The PDK used here is ASAP7 with modified .lib files: the timing, capacitance and power values were changed, while the .lef, .gds and wire RC files are unchanged. All results below are for the modified .lib, and differ from what the original PDK gives.

[src/rtl/nios_with_onchip_sdram_cpu_dct_pack_ctrl_if.sv]
// Bundle of trace-atom input, flush request and frame output signals
// for the data-trace atom packer. The master side produces atoms and
// consumes frames; the slave side is the packer itself.
interface nios_with_onchip_sdram_cpu_dct_pack_ctrl_if;
    logic        trc_on;
    logic        atom_valid;
    logic [1:0]  atom;
    logic        atom_ready;
    logic        flush_req;
    logic [29:0] dct_buffer;
    logic [3:0]  dct_count;
    logic        frame_valid;
    logic        frame_ready;
    logic [33:0] frame_data;
    logic        overflow;

    modport master (
        output trc_on,
        output atom_valid,
        output atom,
        output flush_req,
        output frame_ready,
        input  atom_ready,
        input  dct_buffer,
        input  dct_count,
        input  frame_valid,
        input  frame_data,
        input  overflow
    );

    modport slave (
        input  trc_on,
        input  atom_valid,
        input  atom,
        input  flush_req,
        input  frame_ready,
        output atom_ready,
        output dct_buffer,
        output dct_count,
        output frame_valid,
        output frame_data,
        output overflow
    );
endinterface

[src/rtl/nios_with_onchip_sdram_cpu_dct_pack_ctrl.sv]
// Data-trace atom packer: collects up to 15 two-bit atoms into a 30-bit
// buffer and presents {count, buffer} as a frame when the buffer is full,
// on an explicit flush, when tracing is disabled, or after TIMEOUT idle
// cycles. Atoms offered while a frame is pending are dropped and flagged
// in a sticky overflow bit.
module nios_with_onchip_sdram_cpu_dct_pack_ctrl #(
    parameter int unsigned TIMEOUT = 64
) (
    input logic clk,
    input logic reset,
    nios_with_onchip_sdram_cpu_dct_pack_ctrl_if.slave bus
);

    typedef enum logic [1:0] {
        IDLE = 2'd0,
        FILL = 2'd1,
        EMIT = 2'd2
    } state_t;

    // Idle counter value at which a partial frame is forced out; hitting it
    // on the cycle's increment yields frame_valid exactly TIMEOUT cycles
    // after the last accept.
    localparam logic [7:0] IDLE_LIMIT = 8'(TIMEOUT - 1);

    state_t      state_q, state_d;
    logic [29:0] buf_q, buf_d;
    logic [3:0]  cnt_q, cnt_d;
    logic [7:0]  idle_q, idle_d;
    logic        ovf_q, ovf_d;

    logic        accept;
    logic [7:0]  idle_inc;
    logic [4:0]  slot_sh;
    logic [29:0] slot_val;

    // Ready is withheld during reset and while a frame waits downstream.
    assign bus.atom_ready = bus.trc_on & (state_q != EMIT) & ~reset;
    assign accept         = bus.atom_valid & bus.atom_ready;

    // New atom positioned in the next free slot; unused slots are always
    // zero, so OR-ing it in is equivalent to a slot write.
    assign slot_sh  = {cnt_q, 1'b0};
    assign slot_val = {28'd0, bus.atom} << slot_sh;
    assign idle_inc = idle_q + 8'd1;

    // Next-state, buffer and flag update logic.
    always_comb begin
        state_d = state_q;
        buf_d   = buf_q;
        cnt_d   = cnt_q;
        idle_d  = idle_q;
        ovf_d   = ovf_q;

        if (accept) begin
            buf_d = buf_q | slot_val;
            cnt_d = cnt_q + 4'd1;
        end

        unique case (state_q)
            IDLE: begin
                // flush_req is meaningless with nothing buffered.
                idle_d = '0;
                if (accept) begin
                    state_d = FILL;
                end
            end
            FILL: begin
                idle_d = accept ? 8'd0 : idle_inc;
                if (accept && (cnt_q == 4'd14)) begin
                    // This accept fills the 15th slot; there is no 16th.
                    state_d = EMIT;
                end else if (bus.flush_req || !bus.trc_on) begin
                    // A same-cycle accept is already folded into buf_d.
                    state_d = EMIT;
                end else if (!accept && (idle_inc == IDLE_LIMIT)) begin
                    state_d = EMIT;
                end
            end
            EMIT: begin
                idle_d = '0;
                if (bus.atom_valid && bus.trc_on) begin
                    ovf_d = 1'b1;
                end
                if (bus.frame_ready) begin
                    buf_d   = '0;
                    cnt_d   = '0;
                    state_d = IDLE;
                end
            end
            default: begin
                state_d = IDLE;
                buf_d   = '0;
                cnt_d   = '0;
                idle_d  = '0;
            end
        endcase
    end

    // State register; reset discards any pending frame and the sticky flag.
    always_ff @(posedge clk) begin
        if (reset) begin
            state_q <= IDLE;
            buf_q   <= '0;
            cnt_q   <= '0;
            idle_q  <= '0;
            ovf_q   <= 1'b0;
        end else begin
            state_q <= state_d;
            buf_q   <= buf_d;
            cnt_q   <= cnt_d;
            idle_q  <= idle_d;
            ovf_q   <= ovf_d;
        end
    end

    assign bus.frame_valid = (state_q == EMIT);
    assign bus.dct_buffer  = buf_q;
    assign bus.dct_count   = cnt_q;
    assign bus.frame_data  = {cnt_q, buf_q};
    assign bus.overflow    = ovf_q;

endmodule

[src/flat_wrapper.sv]
// flat-port wrapper written by rule: the top's interface ports become plain ports
module nios_with_onchip_sdram_cpu_dct_pack_ctrl_flat 
#(
    parameter int unsigned TIMEOUT = 64
)
  (clk, reset, bus_trc_on, bus_atom_valid, bus_atom, bus_flush_req, bus_frame_ready, bus_atom_ready, bus_dct_buffer, bus_dct_count, bus_frame_valid, bus_frame_data, bus_overflow);
  nios_with_onchip_sdram_cpu_dct_pack_ctrl_if bus_i ();
  input logic clk;
  input logic reset;
  input wire logic [$bits(bus_i.trc_on)-1:0] bus_trc_on;
  input wire logic [$bits(bus_i.atom_valid)-1:0] bus_atom_valid;
  input wire logic [$bits(bus_i.atom)-1:0] bus_atom;
  input wire logic [$bits(bus_i.flush_req)-1:0] bus_flush_req;
  input wire logic [$bits(bus_i.frame_ready)-1:0] bus_frame_ready;
  output wire logic [$bits(bus_i.atom_ready)-1:0] bus_atom_ready;
  output wire logic [$bits(bus_i.dct_buffer)-1:0] bus_dct_buffer;
  output wire logic [$bits(bus_i.dct_count)-1:0] bus_dct_count;
  output wire logic [$bits(bus_i.frame_valid)-1:0] bus_frame_valid;
  output wire logic [$bits(bus_i.frame_data)-1:0] bus_frame_data;
  output wire logic [$bits(bus_i.overflow)-1:0] bus_overflow;
  assign bus_i.trc_on = bus_trc_on;
  assign bus_i.atom_valid = bus_atom_valid;
  assign bus_i.atom = bus_atom;
  assign bus_i.flush_req = bus_flush_req;
  assign bus_i.frame_ready = bus_frame_ready;
  assign bus_atom_ready = bus_i.atom_ready;
  assign bus_dct_buffer = bus_i.dct_buffer;
  assign bus_dct_count = bus_i.dct_count;
  assign bus_frame_valid = bus_i.frame_valid;
  assign bus_frame_data = bus_i.frame_data;
  assign bus_overflow = bus_i.overflow;
  nios_with_onchip_sdram_cpu_dct_pack_ctrl #(.TIMEOUT(TIMEOUT)) u_core (.clk(clk), .reset(reset), .bus(bus_i));
endmodule
[config.mk]
export PLATFORM = asap7
export DESIGN_NAME = nios_with_onchip_sdram_cpu_dct_pack_ctrl_flat
export DESIGN_NICKNAME = d
export VERILOG_FILES = /design/src/rtl/nios_with_onchip_sdram_cpu_dct_pack_ctrl_if.sv /design/src/rtl/nios_with_onchip_sdram_cpu_dct_pack_ctrl.sv /design/src/flat_wrapper.sv
export SDC_FILE = /design/constraint.sdc
export NUM_CORES = 1
export LEC_CHECK = 0
export BC_NLDM_LIB_FILES = /design/modified/asap7sc7p5t_AO_RVT_FF_nldm_211120.lib /design/modified/asap7sc7p5t_INVBUF_RVT_FF_nldm_220122.lib /design/modified/asap7sc7p5t_OA_RVT_FF_nldm_211120.lib /design/modified/asap7sc7p5t_SIMPLE_RVT_FF_nldm_211120.lib /design/modified/asap7sc7p5t_SEQ_RVT_FF_nldm_220123.lib
export CORE_ASPECT_RATIO = 1.5
export CORE_UTILIZATION = 40
export CORNER = BC
export DETAILED_ROUTE_END_ITERATION = 6
export DONT_BUFFER_PORTS = 1
export GPL_TIMING_DRIVEN = 1
export SETUP_SLACK_MARGIN = 50.0
export SYNTH_ARGS = -nofsm -noshare
export SYNTH_HDL_FRONTEND = slang
export SYNTH_SLANG_ARGS = --single-unit
[constraint.sdc]
# times in ps, capacitances in fF
create_clock -name clk -period 350 [get_ports clk]
set_input_delay 87.5 -clock clk [delete_from_list [all_inputs] [get_ports clk]]
set_output_delay 87.5 -clock clk [all_outputs]
set_load 2 [all_outputs]
[asap7_excerpts/config.mk]
# Excerpt of asap7/config.mk
# The design's config.mk overrides what is set with ?=.
export DONT_USE_CELLS          = *x1p*_ASAP7* *xp*_ASAP7*
export DONT_USE_CELLS          += SDF* ICG*
export PLACE_DENSITY ?= 0.60
export MIN_ROUTING_LAYER       ?= M2
export MIN_CLK_ROUTING_LAYER   ?= M4
export MAX_ROUTING_LAYER       ?= M7
[asap7_excerpts/tech.lef]
# Excerpt of asap7/lef/asap7_tech_1x_201209.lef
LAYER M1
  TYPE ROUTING ;
  DIRECTION VERTICAL ;
  PITCH 0.036 ;
  WIDTH 0.018 ;
END M1
LAYER M2
  TYPE ROUTING ;
  DIRECTION HORIZONTAL ;
  WIDTH 0.018 ;
  PITCH 0.045 0.036 ;
END M2
LAYER M3
  TYPE ROUTING ;
  DIRECTION VERTICAL ;
  PITCH 0.036 ;
  WIDTH 0.018 ;
END M3
LAYER M4
  TYPE ROUTING ;
  DIRECTION HORIZONTAL ;
  PITCH 0.048 ;
  WIDTH 0.024 ;
END M4
LAYER M5
  TYPE ROUTING ;
  DIRECTION VERTICAL ;
  PITCH 0.048 ;
  WIDTH 0.024 ;
END M5
LAYER M6
  TYPE ROUTING ;
  DIRECTION HORIZONTAL ;
  PITCH 0.064 ;
  WIDTH 0.032 ;
END M6
LAYER M7
  TYPE ROUTING ;
  DIRECTION VERTICAL ;
  PITCH 0.064 ;
  WIDTH 0.032 ;
  TYPE ROUTING ;
  DIRECTION VERTICAL ;
END M7
# Excerpt of asap7/lef/asap7sc7p5t_28_R_1x_220121a.lef
SITE asap7sc7p5t
  CLASS CORE ;
  SIZE 0.054 BY 0.270 ;
END asap7sc7p5t
[asap7_excerpts/setRC.tcl]
# Excerpt of asap7/setRC.tcl
# Resistance in kohm and capacitance in fF, per um of wire. Final timing uses extracted values instead.
set_layer_rc -layer M2 -resistance 4.62311E-02 -capacitance 1.84542E-01
set_layer_rc -layer M3 -resistance 3.63251E-02 -capacitance 1.53955E-01
set_layer_rc -layer M4 -resistance 2.03083E-02 -capacitance 1.89434E-01
set_layer_rc -layer M5 -resistance 1.93005E-02 -capacitance 1.71593E-01
set_layer_rc -layer M6 -resistance 1.18619E-02 -capacitance 1.76146E-01
set_layer_rc -layer M7 -resistance 1.25311E-02 -capacitance 1.47030E-01
set_wire_rc -signal -resistance 3.23151E-02 -capacitance 1.73323E-01
set_wire_rc -clock -resistance 5.13971E-02 -capacitance 1.44549E-01
[asap7_excerpts/modified/cells.lib]
/* modified .lib: these are not the original PDK's values */
/* Excerpt of the modified library that the flow read. It holds, for a selection of cell families,
   the type with the most total area after synthesis (run 1). It also covers part of the worst setup
   path after synthesis (run 1). Delay tables are given for some arcs of that path, cut to the rows
   and columns near its slews and loads. Of an arc's conditions, only those that set its delay on
   the path are kept. The other tables are samples, cut to their first index points. Units and
   nominal conditions, the same in each file, are given once. Other cells, attributes and tables are
   omitted. */
/* /design/modified/asap7sc7p5t_AO_RVT_FF_nldm_211120.lib (modified) */
library (asap7sc7p5t_AO_RVT_FF_nldm_211120) {
  delay_model : table_lookup;
  capacitive_load_unit (1,ff);
  leakage_power_unit : "1pW";
  time_unit : "1ps";
  voltage_unit : "1V";
  nom_voltage : 0.77;
  lu_table_template (delay_template_7x7_x1) {
    variable_1 : input_net_transition;
    variable_2 : total_output_net_capacitance;
  }
  cell (AO21x1_ASAP7_75t_R) {
    area : 0.08748;
    leakage_power () {
      value : 68.8927;
    }
    pin (Y) {
      direction : output;
      function : "(A1 * A2) + (B)";
      timing () {
        related_pin : "A1";
        timing_sense : positive_unate;
        timing_type : combinational;
        cell_rise (delay_template_7x7_x1) {
          index_1 ("5, 10, 20");
          index_2 ("0.72, 1.44");
          values ( \
            "10.4597, 12.3893", \
            "11.2044, 13.1372", \
            "12.4375, 14.4056" \
          );
        }
      }
    }
    pin (A1) {
      direction : input;
      capacitance : 0.694409;
    }
    pin (A2) {
      direction : input;
      capacitance : 0.710274;
    }
    pin (B) {
      direction : input;
      capacitance : 0.710599;
    }
  }
}
/* /design/modified/asap7sc7p5t_INVBUF_RVT_FF_nldm_220122.lib (modified) */
library (asap7sc7p5t_INVBUF_RVT_FF_nldm_211120) {
  lu_table_template (delay_template_7x7_x1) {
    variable_1 : input_net_transition;
    variable_2 : total_output_net_capacitance;
  }
  power_lut_template (power_template_7x7_x1) {
    variable_1 : input_transition_time;
    variable_2 : total_output_net_capacitance;
  }
  cell (BUFx2_ASAP7_75t_R) {
    area : 0.0729;
    leakage_power () {
      value : 53.9267;
    }
    pin (Y) {
      direction : output;
      function : "A";
      timing () {
        related_pin : "A";
        timing_sense : positive_unate;
        timing_type : combinational;
        cell_rise (delay_template_7x7_x1) {
          index_1 ("5, 10");
          index_2 ("2.88, 5.76, 11.52");
          values ( \
            "15.4487, 19.6318, 27.547", \
            "17.0155, 21.2012, 29.115" \
          );
        }
      }
      internal_power () {
        related_pin : "A";
        rise_power (power_template_7x7_x1) {
          index_1 ("5, 10, 20");
          index_2 ("1.44, 2.88, 5.76");
          values ( \
            "0.157715, 0.164912, 0.172551", \
            "0.152994, 0.159261, 0.166534", \
            "0.148986, 0.153364, 0.15726" \
          );
        }
      }
    }
    pin (A) {
      direction : input;
      capacitance : 0.577042;
    }
  }
  cell (INVx1_ASAP7_75t_R) {
    area : 0.04374;
    leakage_power () {
      value : 19.8959;
    }
    pin (Y) {
      direction : output;
      function : "!A";
      timing () {
        related_pin : "A";
        timing_sense : negative_unate;
        timing_type : combinational;
        cell_fall (delay_template_7x7_x1) {
          index_1 ("10, 20, 40");
          index_2 ("1.44, 2.88, 5.76");
          values ( \
            "5.5557, 7.95879, 12.5822", \
            "7.11214, 10.0512, 14.8744", \
            "9.11169, 13.086, 19.0749" \
          );
        }
      }
    }
    pin (A) {
      direction : input;
      capacitance : 0.929854;
    }
  }
}
/* /design/modified/asap7sc7p5t_OA_RVT_FF_nldm_211120.lib (modified) */
library (asap7sc7p5t_OA_RVT_FF_nldm_211120) {
  lu_table_template (delay_template_7x7_x1) {
    variable_1 : input_net_transition;
    variable_2 : total_output_net_capacitance;
  }
  cell (OA211x2_ASAP7_75t_R) {
    area : 0.11664;
    pin (Y) {
      direction : output;
      function : "(A1 * B * C) + (A2 * B * C)";
      timing () {
        related_pin : "C";
        timing_sense : positive_unate;
        timing_type : combinational;
        when : "(A1 * A2 * B)";
        cell_fall (delay_template_7x7_x1) {
          index_1 ("10, 20");
          index_2 ("1.44, 2.88");
          values ( \
            "23.7966, 26.2183", \
            "26.5196, 28.9453" \
          );
        }
      }
    }
    pin (A1) {
      direction : input;
      capacitance : 0.638576;
    }
    pin (A2) {
      direction : input;
      capacitance : 0.673094;
    }
    pin (B) {
      direction : input;
      capacitance : 0.51568;
    }
    pin (C) {
      direction : input;
      capacitance : 0.527768;
    }
  }
  cell (OA21x2_ASAP7_75t_R) {
    area : 0.10206;
    leakage_power () {
      value : 59.1965;
    }
    pin (Y) {
      direction : output;
      function : "(A1 * B) + (A2 * B)";
    }
    pin (A1) {
      direction : input;
      capacitance : 0.729661;
    }
    pin (A2) {
      direction : input;
      capacitance : 0.765218;
    }
    pin (B) {
      direction : input;
      capacitance : 0.750859;
    }
  }
}
/* /design/modified/asap7sc7p5t_SIMPLE_RVT_FF_nldm_211120.lib (modified) */
library (asap7sc7p5t_SIMPLE_RVT_FF_nldm_250407) {
  lu_table_template (delay_template_7x7) {
    variable_1 : input_net_transition;
    variable_2 : total_output_net_capacitance;
  }
  power_lut_template (power_template_7x7) {
    variable_1 : input_transition_time;
    variable_2 : total_output_net_capacitance;
  }
  cell (AND2x2_ASAP7_75t_R) {
    area : 0.08748;
    cell_leakage_power : 39.2975;
    leakage_power () {
      value : 39.2975;
    }
    pin (Y) {
      direction : output;
      function : "(A * B)";
      timing () {
        related_pin : "A";
        timing_sense : positive_unate;
        timing_type : combinational;
        cell_rise (delay_template_7x7) {
          index_1 ("5, 10");
          index_2 ("1.44, 2.88");
          values ( \
            "15.3928, 18.0285", \
            "16.4202, 19.0534" \
          );
        }
      }
      internal_power () {
        related_pin : "B";
        rise_power (power_template_7x7) {
          index_1 ("5, 10, 20");
          index_2 ("1.44, 2.88");
          values ( \
            "0.623672, 0.644499", \
            "0.614241, 0.632446", \
            "0.602373, 0.613633" \
          );
        }
      }
    }
    pin (A) {
      direction : input;
      capacitance : 0.842635;
    }
    pin (B) {
      direction : input;
      capacitance : 0.859746;
    }
  }
  cell (NAND2x1_ASAP7_75t_R) {
    area : 0.08748;
    cell_leakage_power : 49.6555;
    leakage_power () {
      value : 49.6555;
    }
    pin (Y) {
      direction : output;
      function : "(!A) + (!B)";
      timing () {
        related_pin : "A";
        timing_sense : negative_unate;
        timing_type : combinational;
        cell_rise (delay_template_7x7) {
          index_1 ("5, 10");
          index_2 ("0.72, 1.44");
          values ( \
            "7.91004, 9.95234", \
            "9.58186, 11.6364" \
          );
        }
      }
    }
    pin (A) {
      direction : input;
      capacitance : 1.45662;
    }
    pin (B) {
      direction : input;
      capacitance : 1.45874;
    }
  }
  cell (NOR2x1_ASAP7_75t_R) {
    area : 0.08748;
    cell_leakage_power : 33.4872;
    leakage_power () {
      value : 33.4872;
    }
    pin (Y) {
      direction : output;
      function : "(!A * !B)";
      timing () {
        related_pin : "A";
        timing_sense : negative_unate;
        timing_type : combinational;
        cell_rise (delay_template_7x7) {
          index_1 ("5, 10");
          index_2 ("0.72, 1.44");
          values ( \
            "7.55087, 9.65316", \
            "8.90717, 11.0766" \
          );
        }
      }
    }
    pin (A) {
      direction : input;
      capacitance : 1.41627;
    }
    pin (B) {
      direction : input;
      capacitance : 1.43545;
    }
  }
  cell (OR3x1_ASAP7_75t_R) {
    area : 0.08748;
    cell_leakage_power : 40.7718;
    leakage_power () {
      value : 40.7718;
    }
    pin (Y) {
      direction : output;
      function : "(A) + (B) + (C)";
      timing () {
        related_pin : "A";
        timing_sense : positive_unate;
        timing_type : combinational;
        cell_rise (delay_template_7x7) {
          index_1 ("5, 10");
          index_2 ("0.72, 1.44, 2.88");
          values ( \
            "10.6845, 12.9107, 17.0834", \
            "12.1897, 14.4187, 18.5994" \
          );
        }
      }
    }
    pin (A) {
      direction : input;
      capacitance : 0.882488;
    }
    pin (B) {
      direction : input;
      capacitance : 0.827802;
    }
    pin (C) {
      direction : input;
      capacitance : 0.872462;
    }
  }
  cell (XOR2x2_ASAP7_75t_R) {
    area : 0.16038;
    cell_leakage_power : 113.558;
    leakage_power () {
      value : 113.558;
    }
    pin (Y) {
      direction : output;
      function : "(A * !B) + (!A * B)";
      timing () {
        related_pin : "A";
        timing_sense : non_unate;
        timing_type : combinational;
        cell_rise (delay_template_7x7) {
          index_1 ("5, 10, 20");
          index_2 ("1.44, 2.88, 5.76");
          values ( \
            "15.0214, 16.7025, 19.5644", \
            "15.9756, 17.6594, 20.5206", \
            "17.635, 19.3203, 22.1833" \
          );
        }
      }
    }
    pin (A) {
      direction : input;
      capacitance : 1.46386;
    }
    pin (B) {
      direction : input;
      capacitance : 1.59016;
    }
  }
}
/* /design/modified/asap7sc7p5t_SEQ_RVT_FF_nldm_220123.lib (modified) */
library (asap7sc7p5t_SEQ_RVT_FF_nldm_220123) {
  lu_table_template (delay_template_7x7) {
    variable_1 : input_net_transition;
    variable_2 : total_output_net_capacitance;
  }
  power_lut_template (passive_power_template_7x1) {
    variable_1 : input_transition_time;
  }
  cell (DFFHQNx1_ASAP7_75t_R) {
    area : 0.2916;
    leakage_power () {
      value : 84.3909;
    }
    pin (QN) {
      direction : output;
      function : "IQN";
      timing () {
        related_pin : "CLK";
        timing_sense : non_unate;
        timing_type : rising_edge;
        cell_rise (delay_template_7x7) {
          index_1 ("5, 10, 20");
          index_2 ("0.72, 1.44");
          values ( \
            "31.0545, 34.1193", \
            "32.5016, 35.5298", \
            "34.8604, 37.927" \
          );
        }
      }
    }
    pin (CLK) {
      direction : input;
      capacitance : 0.626412;
      internal_power () {
        when : "(!D * !QN)";
        fall_power (passive_power_template_7x1) {
          index_1 ("5, 10, 20");
          values ( \
            "0.59125, 0.586477, 0.58223" \
          );
        }
      }
    }
    pin (D) {
      direction : input;
      capacitance : 0.74562;
    }
    ff (IQN,IQNN) {
      clocked_on : "CLK";
      next_state : "!D";
    }
  }
}
The following results are with the modified .lib, not the original.
======== Cells and area after synthesis (run 1), for the excerpt's cell types ========
cells by type
  cell              number  area (um^2)
  DFFHQNx1          45      13.122
  BUFx2             43      3.135
  AND2x2            33      2.887
  AO21x1            29      2.537
  INVx1             41      1.793
  OA21x2            6       0.612
  XOR2x2            3       0.481
  NAND2x1           5       0.437
  OR3x1             5       0.437
  OA211x2           3       0.350
  NOR2x1            1       0.087
  other types (16)  44      4.753
  all cells         258     30.633

======== Slew, load and delay along the worst setup path after synthesis (run 1) ========
Ideal clock, no wire load.
start of the path
  path kind ............................... in2out
  arrival at the input port ............... 87.5 ps
arc by arc
  cell     pins  edge in and out  input transition (ps)  output load (fF)  arc delay (ps)  arrival at the output (ps)
  BUFx2    A->Y  rise->rise       0.0                    5.25              17.3            104.8
  INVx1    A->Y  rise->fall       18.8                   4.95              13.3            118.1
  OA211x2  C->Y  fall->fall       19.1                   2.00              27.2            145.3
at the end point
  data arrival time ....................... 145.3 ps
  data required time ...................... 262.5 ps
  path slack .............................. 117.2 ps

The following results are with the modified .lib, not the original.
==> out/metrics.cfg, run 1 <==
[logic_synthesis]
netlist-cell-type-count = 27
syn_avg_cell_area_um2 = 0.119
ys_ff_latch = 45
seq_area_frac_synth_pct = 42.8
synth_warnings = 1
syn_area_um2 = 30.6
synthCells = 258
synth_nets = 266

[run]
maxCapViolations = 0

[timing]
hold_viol_final = 0
slew_headroom_pct = 63.5
worstMarginPinSlew_ps = 117
finalClockSkew_ps = 4.04
finalSetupTns_ps = 0
finalMaxSlewViolations = 0
setup_viol = 0
rsz0062_at_grt = no
max_freq_mhz = 4290
post-route-period-util_pct = 66.7
period_needed_ps = 233

[die]
die_y_um = 12.7
rows = 39
die_area_um2 = 116
num_io_pins = 79
core_um2 = 74.5
initial_core_util_pct = 41.1
die_x_um = 9.15

[placed_design]
place.gp.congestion = 0.525
dp_cells = 291
hpwl_um = 399
port-buffer-count = 0
place_area_um2 = 29.5

[grt]
grt_busiest_layer = M3
grt_util_m2_pct = 9.92
grt_max_degree = 34
grtUsagem3_pct = 12.0
grt_overflow_total = 0
grt_pass1_vias = 1606
track_usage_pct = 5.58
grt_util_m4_pct = 3.20
grt_pass1_wl_um = 816

[finish]
post-route-util_pct = 40.6
area_growth_syn_to_layout_pct = -1.33
final_cells = 298
multiInputGateArea_um2 = 12.2
layout-drive-gt1-share_pct = 27.7
layout_commonest_cell = DFFHQNx1
stdcell_area_um2 = 30.2
diodes = 0
mostFrequentLayoutCells = DFFHQNx1, INVx1, AND2x2
fillerInstances = 394
layout.nets = 228
seq_area_um2 = 13.1

[worst_setup_path]
critPathSlowestCell = DFFHQNx1
cp-startpoint = u_core.bus.dct_count[0]$_SDFF_PP0_
critPathBufInv = 1
critPathTopFamily = flip-flops
cp_slowest_stage_delay_ps = 67
crit_type = register to output port
worstPathRequired_ps = 263
worstPathArrival_ps = 146
critPathMaxFanout = 10
cp_cell_sequence = INVx1
cp.depth = 1
ff2ff_path_depth = 5
startpoint_type = register
r2r-start = u_core.state_q[1]$_SDFFE_PP0P_
cp-end-kind = output port

[power]
seq_power_share_pct = 56.8
p_int_mw = 0.196
power.density_nw_per_um2 = 9380
swShare_pct = 30.8
comb_power_share_pct = 6.4
clock_power_share_pct = 36.8
p_leak_nw = 11.1
worst_ir_drop_vdd_uv = 2510
power_mw = 0.284
p_sw_mw = 0.0872

[min_path]
min_from = u_core.bus.overflow$_SDFFE_PP0P_
hp-class = register to register
whs_path_depth = 2

[cts]
clk_latency_ps = 43
cts_sinks = 45
htreeDepth = 2
postCtsSetupBuffers = 0
root_buffer = BUFx2
hold_buffers = 0
cts_max_path_buffers = 2
cts_tree = built
cts_buffers = 5
post_cts_resized = 0
clk_pin_slew_ps = 35

[detailed_routing]
drt-wirelength-per-cell_um = 1.76
wl_um = 524
via_count = 1748
route.detailed.drc = 0
drtIter0Drc = 20
dr.pass1.iters = 3
ant_nets = 0
viasPerCell = 5.87

[outcome]
status = completed

Yosys cell counts (all sizes together):
cell type	instances	area [µm²]
OR4	2	0.219
AND4	5	0.510
OR2	1	0.0875
OR3	6	0.539
INV	42	1.85
BUF	45	3.43
AOI211	1	0.175
AO21	30	2.64
OA21	6	0.612
XOR2	3	0.481
AND5	1	0.117
AOI21	1	0.117
NAND2	5	0.437
AO211	1	0.233
AO31	1	0.233
AND3	21	1.84
DFFHQN	45	13.1
XNOR2	2	0.321
NOR2	1	0.0875
AND2	33	2.89
OA211	3	0.350
OAI21	3	0.350
final timing paths:
path | to | slack [ps]
hold / removal | u_core.bus.overflow$_SDFFE_PP0P_ | 46
hold reg to reg | u_core.bus.overflow$_SDFFE_PP0P_ | 46
setup / recovery | bus_frame_data[30] | 117
setup reg to reg | u_core.bus.dct_buffer[0]$_SDFF_PP0_ | 146
stage by stage:
stage | hold WS, ps | setup slack [ps]
after detailed placement | 44.6 | 114
after global routing | 46.4 | 109
after floorplan | 43.1 | 117
final | 45.7 | 117
after global placement | 44.4 | 116
after CTS | 45.7 | 116
registers in the layout (all words and copies together) (netlist names):
register               count
u_core.bus.dct_buffer     30
u_core.bus.dct_count       4
u_core.bus.overflow        1
u_core.idle_q              8
u_core.state_q             2
power groups by stage:
stage / combinational (mW) / sequential (mW) / clock [mW]
final: 0.0181 / 0.161 / 0.104
after global routing: 0.0190 / 0.161 / 0.111
after CTS: 0.0183 / 0.161 / 0.106
after detailed placement: 0.0183 / 0.167 / 0
after global placement: 0.0183 / 0.167 / 0
after floorplan: 0.0220 / 0.164 / 0
final cells by class:
class	count	share of cell area, %
flip-flops and latches	45	43.4
clock buffers	6	2.27
well taps	78	7.53
clock inverters	1	0.193
inverters	42	6.13
multi-input cells	126	40.5
cells by family after synthesis:
kind of cell              Yosys count  share of synthesized area [%]
AOI/OAI and AO/OA                  46                           15.4
xor gates and xnor gates            5                           2.62
buffers and inverters              87                           17.2
DFF                                45                           42.8
and+or+nand+nor                    75                           21.9
per-layer routing:
layer	wire [µm]	vias up
M2	175	862
M3	266	120
M7	0	-
M1	-	706
M5	26	0
M6	0	0
M4	55	60
(Power assumes the default switching activity.)
==> run 2, diff against run 1 <==
==> constraint.sdc (replaced) <==
# times in ps, capacitances in fF
create_clock -name clk -period 190 [get_ports clk]
set_input_delay 47.5 -clock clk [delete_from_list [all_inputs] [get_ports clk]]
set_output_delay 47.5 -clock clk [all_outputs]
set_load 2 [all_outputs]
The following results are with the modified .lib, not the original.
==> out/metrics.cfg, run 2 (same netlist as run 1, synthesis figures left out) <==
[outcome]
status = completed

[detailed_routing]
drt-m2-wl_um = 212
viasPerCell = 5.84
dr.pass1.iters = 3
drt-wirelength-per-cell_um = 1.77
m4_length_um = 42
route.detailed.drc = 0
dr_wl_m3_um = 316
drtIter0Drc = 14
via_count = 1979
ant_nets = 0
wl_um = 600

[power]
worst_ir_drop_vdd_uv = 5010
power.density_nw_per_um2 = 15600
comb_power_share_pct = 10.6
p_leak_nw = 16.4
p_sw_mw = 0.181
seq_power_share_pct = 51.2
clock_power_share_pct = 38.2
p_int_mw = 0.392
swShare_pct = 31.5

[timing]
post-route-period-util_pct = 93.8
setup_ws_ps = 11.7
finalMaxSlewViolations = 0
finalSetupTns_ps = 0
hold_viol_final = 0
max_freq_mhz = 5610
slew_headroom_pct = 87.5
whs_ps = 2.89
rsz0062_at_grt = yes
finalClockSkew_ps = 4.69
period_needed_ps = 178
setup_viol = 0
worstMarginPinSlew_ps = 40.1

[worst_setup_path]
worstPathArrival_ps = 131
cp-startpoint = u_core.state_q[0]$_SDFFE_PP0P_
r2r_slack_ps = 17
ff2ff_path_depth = 5
crit_end = bus_atom_ready
r2r-end = u_core.idle_q[7]$_SDFF_PP0_
worstPathRequired_ps = 143
cp-end-kind = output port
crit_type = register to output port
r2r-start = u_core.idle_q[0]$_SDFF_PP0_
startpoint_type = register
critPathMaxFanout = 4

[die]
core_um2 = 74.5
num_io_pins = 79
rows = 39
die_y_um = 12.7
die_x_um = 9.15
initial_core_util_pct = 41.1
die_area_um2 = 116

[finish]
layout-drive-gt1-share_pct = 57.1
mostFrequentLayoutCells = DFFHQNx1, INVx2, AND2x2
area_growth_syn_to_layout_pct = 19.7
diodes = 0
layout_commonest_cell = DFFHQNx1
largest_reg_flops = 30
post-route-util_pct = 49.2
layout.nets = 268

[cts]
clk_pin_slew_ps = 38
cts_max_path_buffers = 2
cts_buffers = 5
cts_tree = built
htreeDepth = 2
hold_buffers = 0
cts_sinks = 45
root_buffer = BUFx2
clk_latency_ps = 45

[run]
maxCapViolations = 0

[grt]
grt_util_m4_pct = 2.58
grt_util_m2_pct = 11.3
grt_max_degree = 15
grt_pass1_wl_um = 896
grt_pass1_vias = 1782
track_usage_pct = 6.19
grt_busiest_layer = M3
grt_overflow_total = 0
grtUsagem3_pct = 13.9

[min_path]
hp-class = input port to register

[placed_design]
dp_slack_ps = 9.53
port-buffer-count = 0
hpwl_um = 397
place.gp.congestion = 0.536

-- run 2: cell count changes in the layout (fill, tap and decap cells not counted), moves of 5 or more --
cell / delta
AND3x4: +5
AND3x1: -5
BUFx3: +24
INVx1: -36
BUFx6f: +13
INVx2: +31
-- run 2: area by class of cell --
type,count,area (µm²)
clock buffer,7,0.831
clock inverter,1,0.0875
fill,370,37.8
inverter,42,2.45
multi-input combinational,126,13.2
sequential,45,13.2
tap,78,2.27
timing repair buffer,40,4.61
-- run 2: critical path, cell delays in order (launching register included) --
cell and delay [ps]:
DFFHQNx2 45, BUFx6f 16, INVx2 5, OA211x2 20
-- run 2: what timing repair did --
| action | 4_1_cts | 5_1_grt |
|---|---|---|
| resized for setup | 57 | 11 |
| endpoints found under the setup margin | 112 | 115 |
| setup buffers | 18 | 7 |
| gates cloned | 4 | 0 |
| pin swaps | 12 | 5 |
-- run 2: how the worst min path moves through the flow --
stage / from / to / depth (start not counted)
after floorplan: u_core.bus.overflow$_SDFFE_PP0P_ / u_core.bus.overflow$_SDFFE_PP0P_ / 2
after CTS: reset / u_core.bus.overflow$_SDFFE_PP0P_ / 2
after detailed placement: u_core.bus.overflow$_SDFFE_PP0P_ / u_core.bus.overflow$_SDFFE_PP0P_ / 2
after global routing: reset / u_core.bus.overflow$_SDFFE_PP0P_ / 2
final: reset / u_core.bus.overflow$_SDFFE_PP0P_ / 2
after global placement: u_core.idle_q[5]$_SDFF_PP0_ / u_core.idle_q[5]$_SDFF_PP0_ / 2
-- run 2: per-stage QoR --
stage | total power, mW | area, µm² | cells
after floorplan | 0.348 | 31.6 | 258
after global placement | 0.348 | 31.1 | 302
after detailed placement | 0.348 | 31.1 | 302
after CTS | 0.570 | 35.7 | 332
after global routing | 0.587 | 36.7 | 339
final | 0.573 | 36.7 | 339
-- run 2: per-layer routing --
metal,share of wire (%),vias to the layer above
M1,-,786
M2,35,1019
M3,53,124
M4,7.0,50
M5,4.5,0
M6,0,0
M7,0,-
-- run 2: power by group through the flow --
stage	Sequential [mW]	Combinational (mW)	Clock (mW)
2_1_floorplan	0.303	0.0451	0
3_3_place_gp	0.305	0.0426	0
3_5_place_dp	0.305	0.0428	0
4_1_cts	0.293	0.0566	0.220
5_1_grt	0.294	0.0633	0.230
6_report	0.293	0.0609	0.219
==> run 3, diff against run 2 <==
--- a/config.mk
+++ b/config.mk
@@ -12,6 +12,7 @@
 export DETAILED_ROUTE_END_ITERATION = 6
 export DONT_BUFFER_PORTS = 1
 export GPL_TIMING_DRIVEN = 1
+export REMOVE_ABC_BUFFERS = 1
 export SETUP_SLACK_MARGIN = 50.0
 export SYNTH_ARGS = -nofsm -noshare
 export SYNTH_HDL_FRONTEND = slang
The following results are with the modified .lib, not the original.
==> out/metrics.cfg, run 3 (same netlist as run 1, synthesis figures left out) <==
[placed_design]
dp_cells = 311
port-buffer-count = 0
place.gp.congestion = 0.534
hpwl_um = 416

[cts]
root_buffer = BUFx2
cts_buffers = 5
cts_tree = built
clk_pin_slew_ps = 37
cts_sinks = 45
clk_latency_ps = 45
cts_max_path_buffers = 2
htreeDepth = 2

[timing]
period_needed_ps = 176
rsz0062_at_grt = yes
setup_viol = 0
post-route-period-util_pct = 92.6
finalMaxSlewViolations = 0
slew_headroom_pct = 83.5
max_freq_mhz = 5680
finalClockSkew_ps = 4.70
hold_viol_final = 0
worstMarginPinSlew_ps = 52.9

[min_path]
min_from = reset
whs_endpoint = u_core.state_q[1]$_SDFFE_PP0P_
whs_path_depth = 2
hp-class = input port to register

[detailed_routing]
wl_um = 591
drtIter0Drc = 17
ant_nets = 0
via_count = 2020
viasPerCell = 5.74
route.detailed.drc = 0
dr.pass1.iters = 2
drt-wirelength-per-cell_um = 1.68

[worst_setup_path]
startpoint_type = register
crit_type = register to output port
cp_cell_sequence = BUFx6f -> INVx2 -> OA211x2
worstPathRequired_ps = 143
critPathBufInv = 2
cp-end-kind = output port
r2r_slack_ps = 15
cp_slowest_stage_delay_ps = 44
ff2ff_path_depth = 6
r2r-end = u_core.state_q[1]$_SDFFE_PP0P_
r2r-start = u_core.idle_q[0]$_SDFF_PP0_
critPathSlowestCell = DFFHQNx1
critPathMaxFanout = 3
worstPathArrival_ps = 129
critPathTopFamily = flip-flops
cp-startpoint = u_core.state_q[0]$_SDFFE_PP0P_

[die]
rows = 39
die_x_um = 9.15
num_io_pins = 79
core_um2 = 74.5
die_area_um2 = 116
initial_core_util_pct = 41.1
die_y_um = 12.7

[grt]
grt_pass1_wl_um = 914
track_usage_pct = 6.22
grt_max_degree = 15
grt_pass1_vias = 1805
grt_overflow_total = 0

[power]
power.density_nw_per_um2 = 15300
power_mw = 0.570
p_leak_nw = 16.8
worst_ir_drop_vdd_uv = 6250

[finish]
diodes = 0
area_growth_syn_to_layout_pct = 21.4
mostFrequentLayoutCells = DFFHQNx1, BUFx3, INVx2
layout_commonest_cell = DFFHQNx1
layout-drive-gt1-share_pct = 57.7
largest_reg_flops = 30
layout.nets = 281
final_cells = 352

[run]
maxCapViolations = 0

[outcome]
status = completed

[run 3: changes by cell type in the layout (fill, tap and decap cells not counted), moves of 2 or more]
cell / before / now
AND3x4: 5 / 2
BUFx3: 24 / 38
AND3x2: 0 / 3
BUFx4f: 2 / 0
DFFHQNx1: 42 / 44
DFFHQNx2: 3 / 1
INVx1: 5 / 7
INVx2: 33 / 35
INVx3: 3 / 0
[run 3: how the worst max path moves through the flow]
stage,end,slack [ps],cells after the start
final,bus_atom_ready,14,3
after global routing,u_core.state_q[1]$_SDFFE_PP0P_,9,6
after CTS,bus_atom_ready,15,3
after detailed placement,u_core.bus.dct_buffer[22]$_SDFF_PP0_,7,6
after global placement,u_core.bus.dct_buffer[20]$_SDFF_PP0_,9,6
after floorplan,u_core.idle_q[7]$_SDFF_PP0_,-5,5
[run 3: where the power goes]
group / total, mW / internal, mW / switching, mW
logic: 0.0605 / 0.0263 / 0.0342
registers: 0.293 / 0.291 / 0.00202
clock network: 0.216 / 0.0744 / 0.142
total: 0.570 / 0.392 / 0.178
[run 3: metrics by stage]
stage	setup TNS, ps	setup slack [ps]	hold slack (ps)	util [%]	area (µm²)
after CTS	0	14.5	7.53	48.4	36.0
after detailed placement	0	7.23	44.6	41.9	31.2
after floorplan	-8.70	-4.52	43.1	-	27.2
after global placement	0	8.80	44.8	41.9	31.2
after global routing	0	8.76	6.80	49.9	37.2
final	0	14.0	7.99	49.9	37.2
[run 3: metal layers]
layer,track usage (%),share of wire (%),wire (µm)
M2,11.2,36,212
M3,13.8,51,302
M4,2.65,7.4,44
M5,2.47,5.2,31
M6,0,0,0
M7,0,0,0
[run 3: worst reg2reg max path, delay by kind of cell (launching register included)]
kind            cells  stage delay (ps)
buf+inv             1               17
flops               1               41
simple gates        2               73
compound gates      3               39
[run 3: timing repair]
| action | CTS | global route |
|---|---|---|
| endpoints found under the setup margin | 112 | 115 |
| cloned | 4 | 0 |
| setup buffers | 22 | 7 |
| hold endpoints to repair | 0 | 0 |
| hold buffers | 0 | 0 |
| pin swaps | 12 | 16 |
| gates resized for setup | 68 | 9 |
[run 3: layout make-up]
type | count | area [µm²]
Sequential cell | 45 | 13.1
Timing Repair Buffer | 53 | 5.55
Tap cell | 78 | 2.27
Clock inverter | 1 | 0.0875
Fill cell | 403 | 37.3
Inverter | 42 | 2.35
Clock buffer | 7 | 0.831
Multi-Input combinational cell | 126 | 12.9
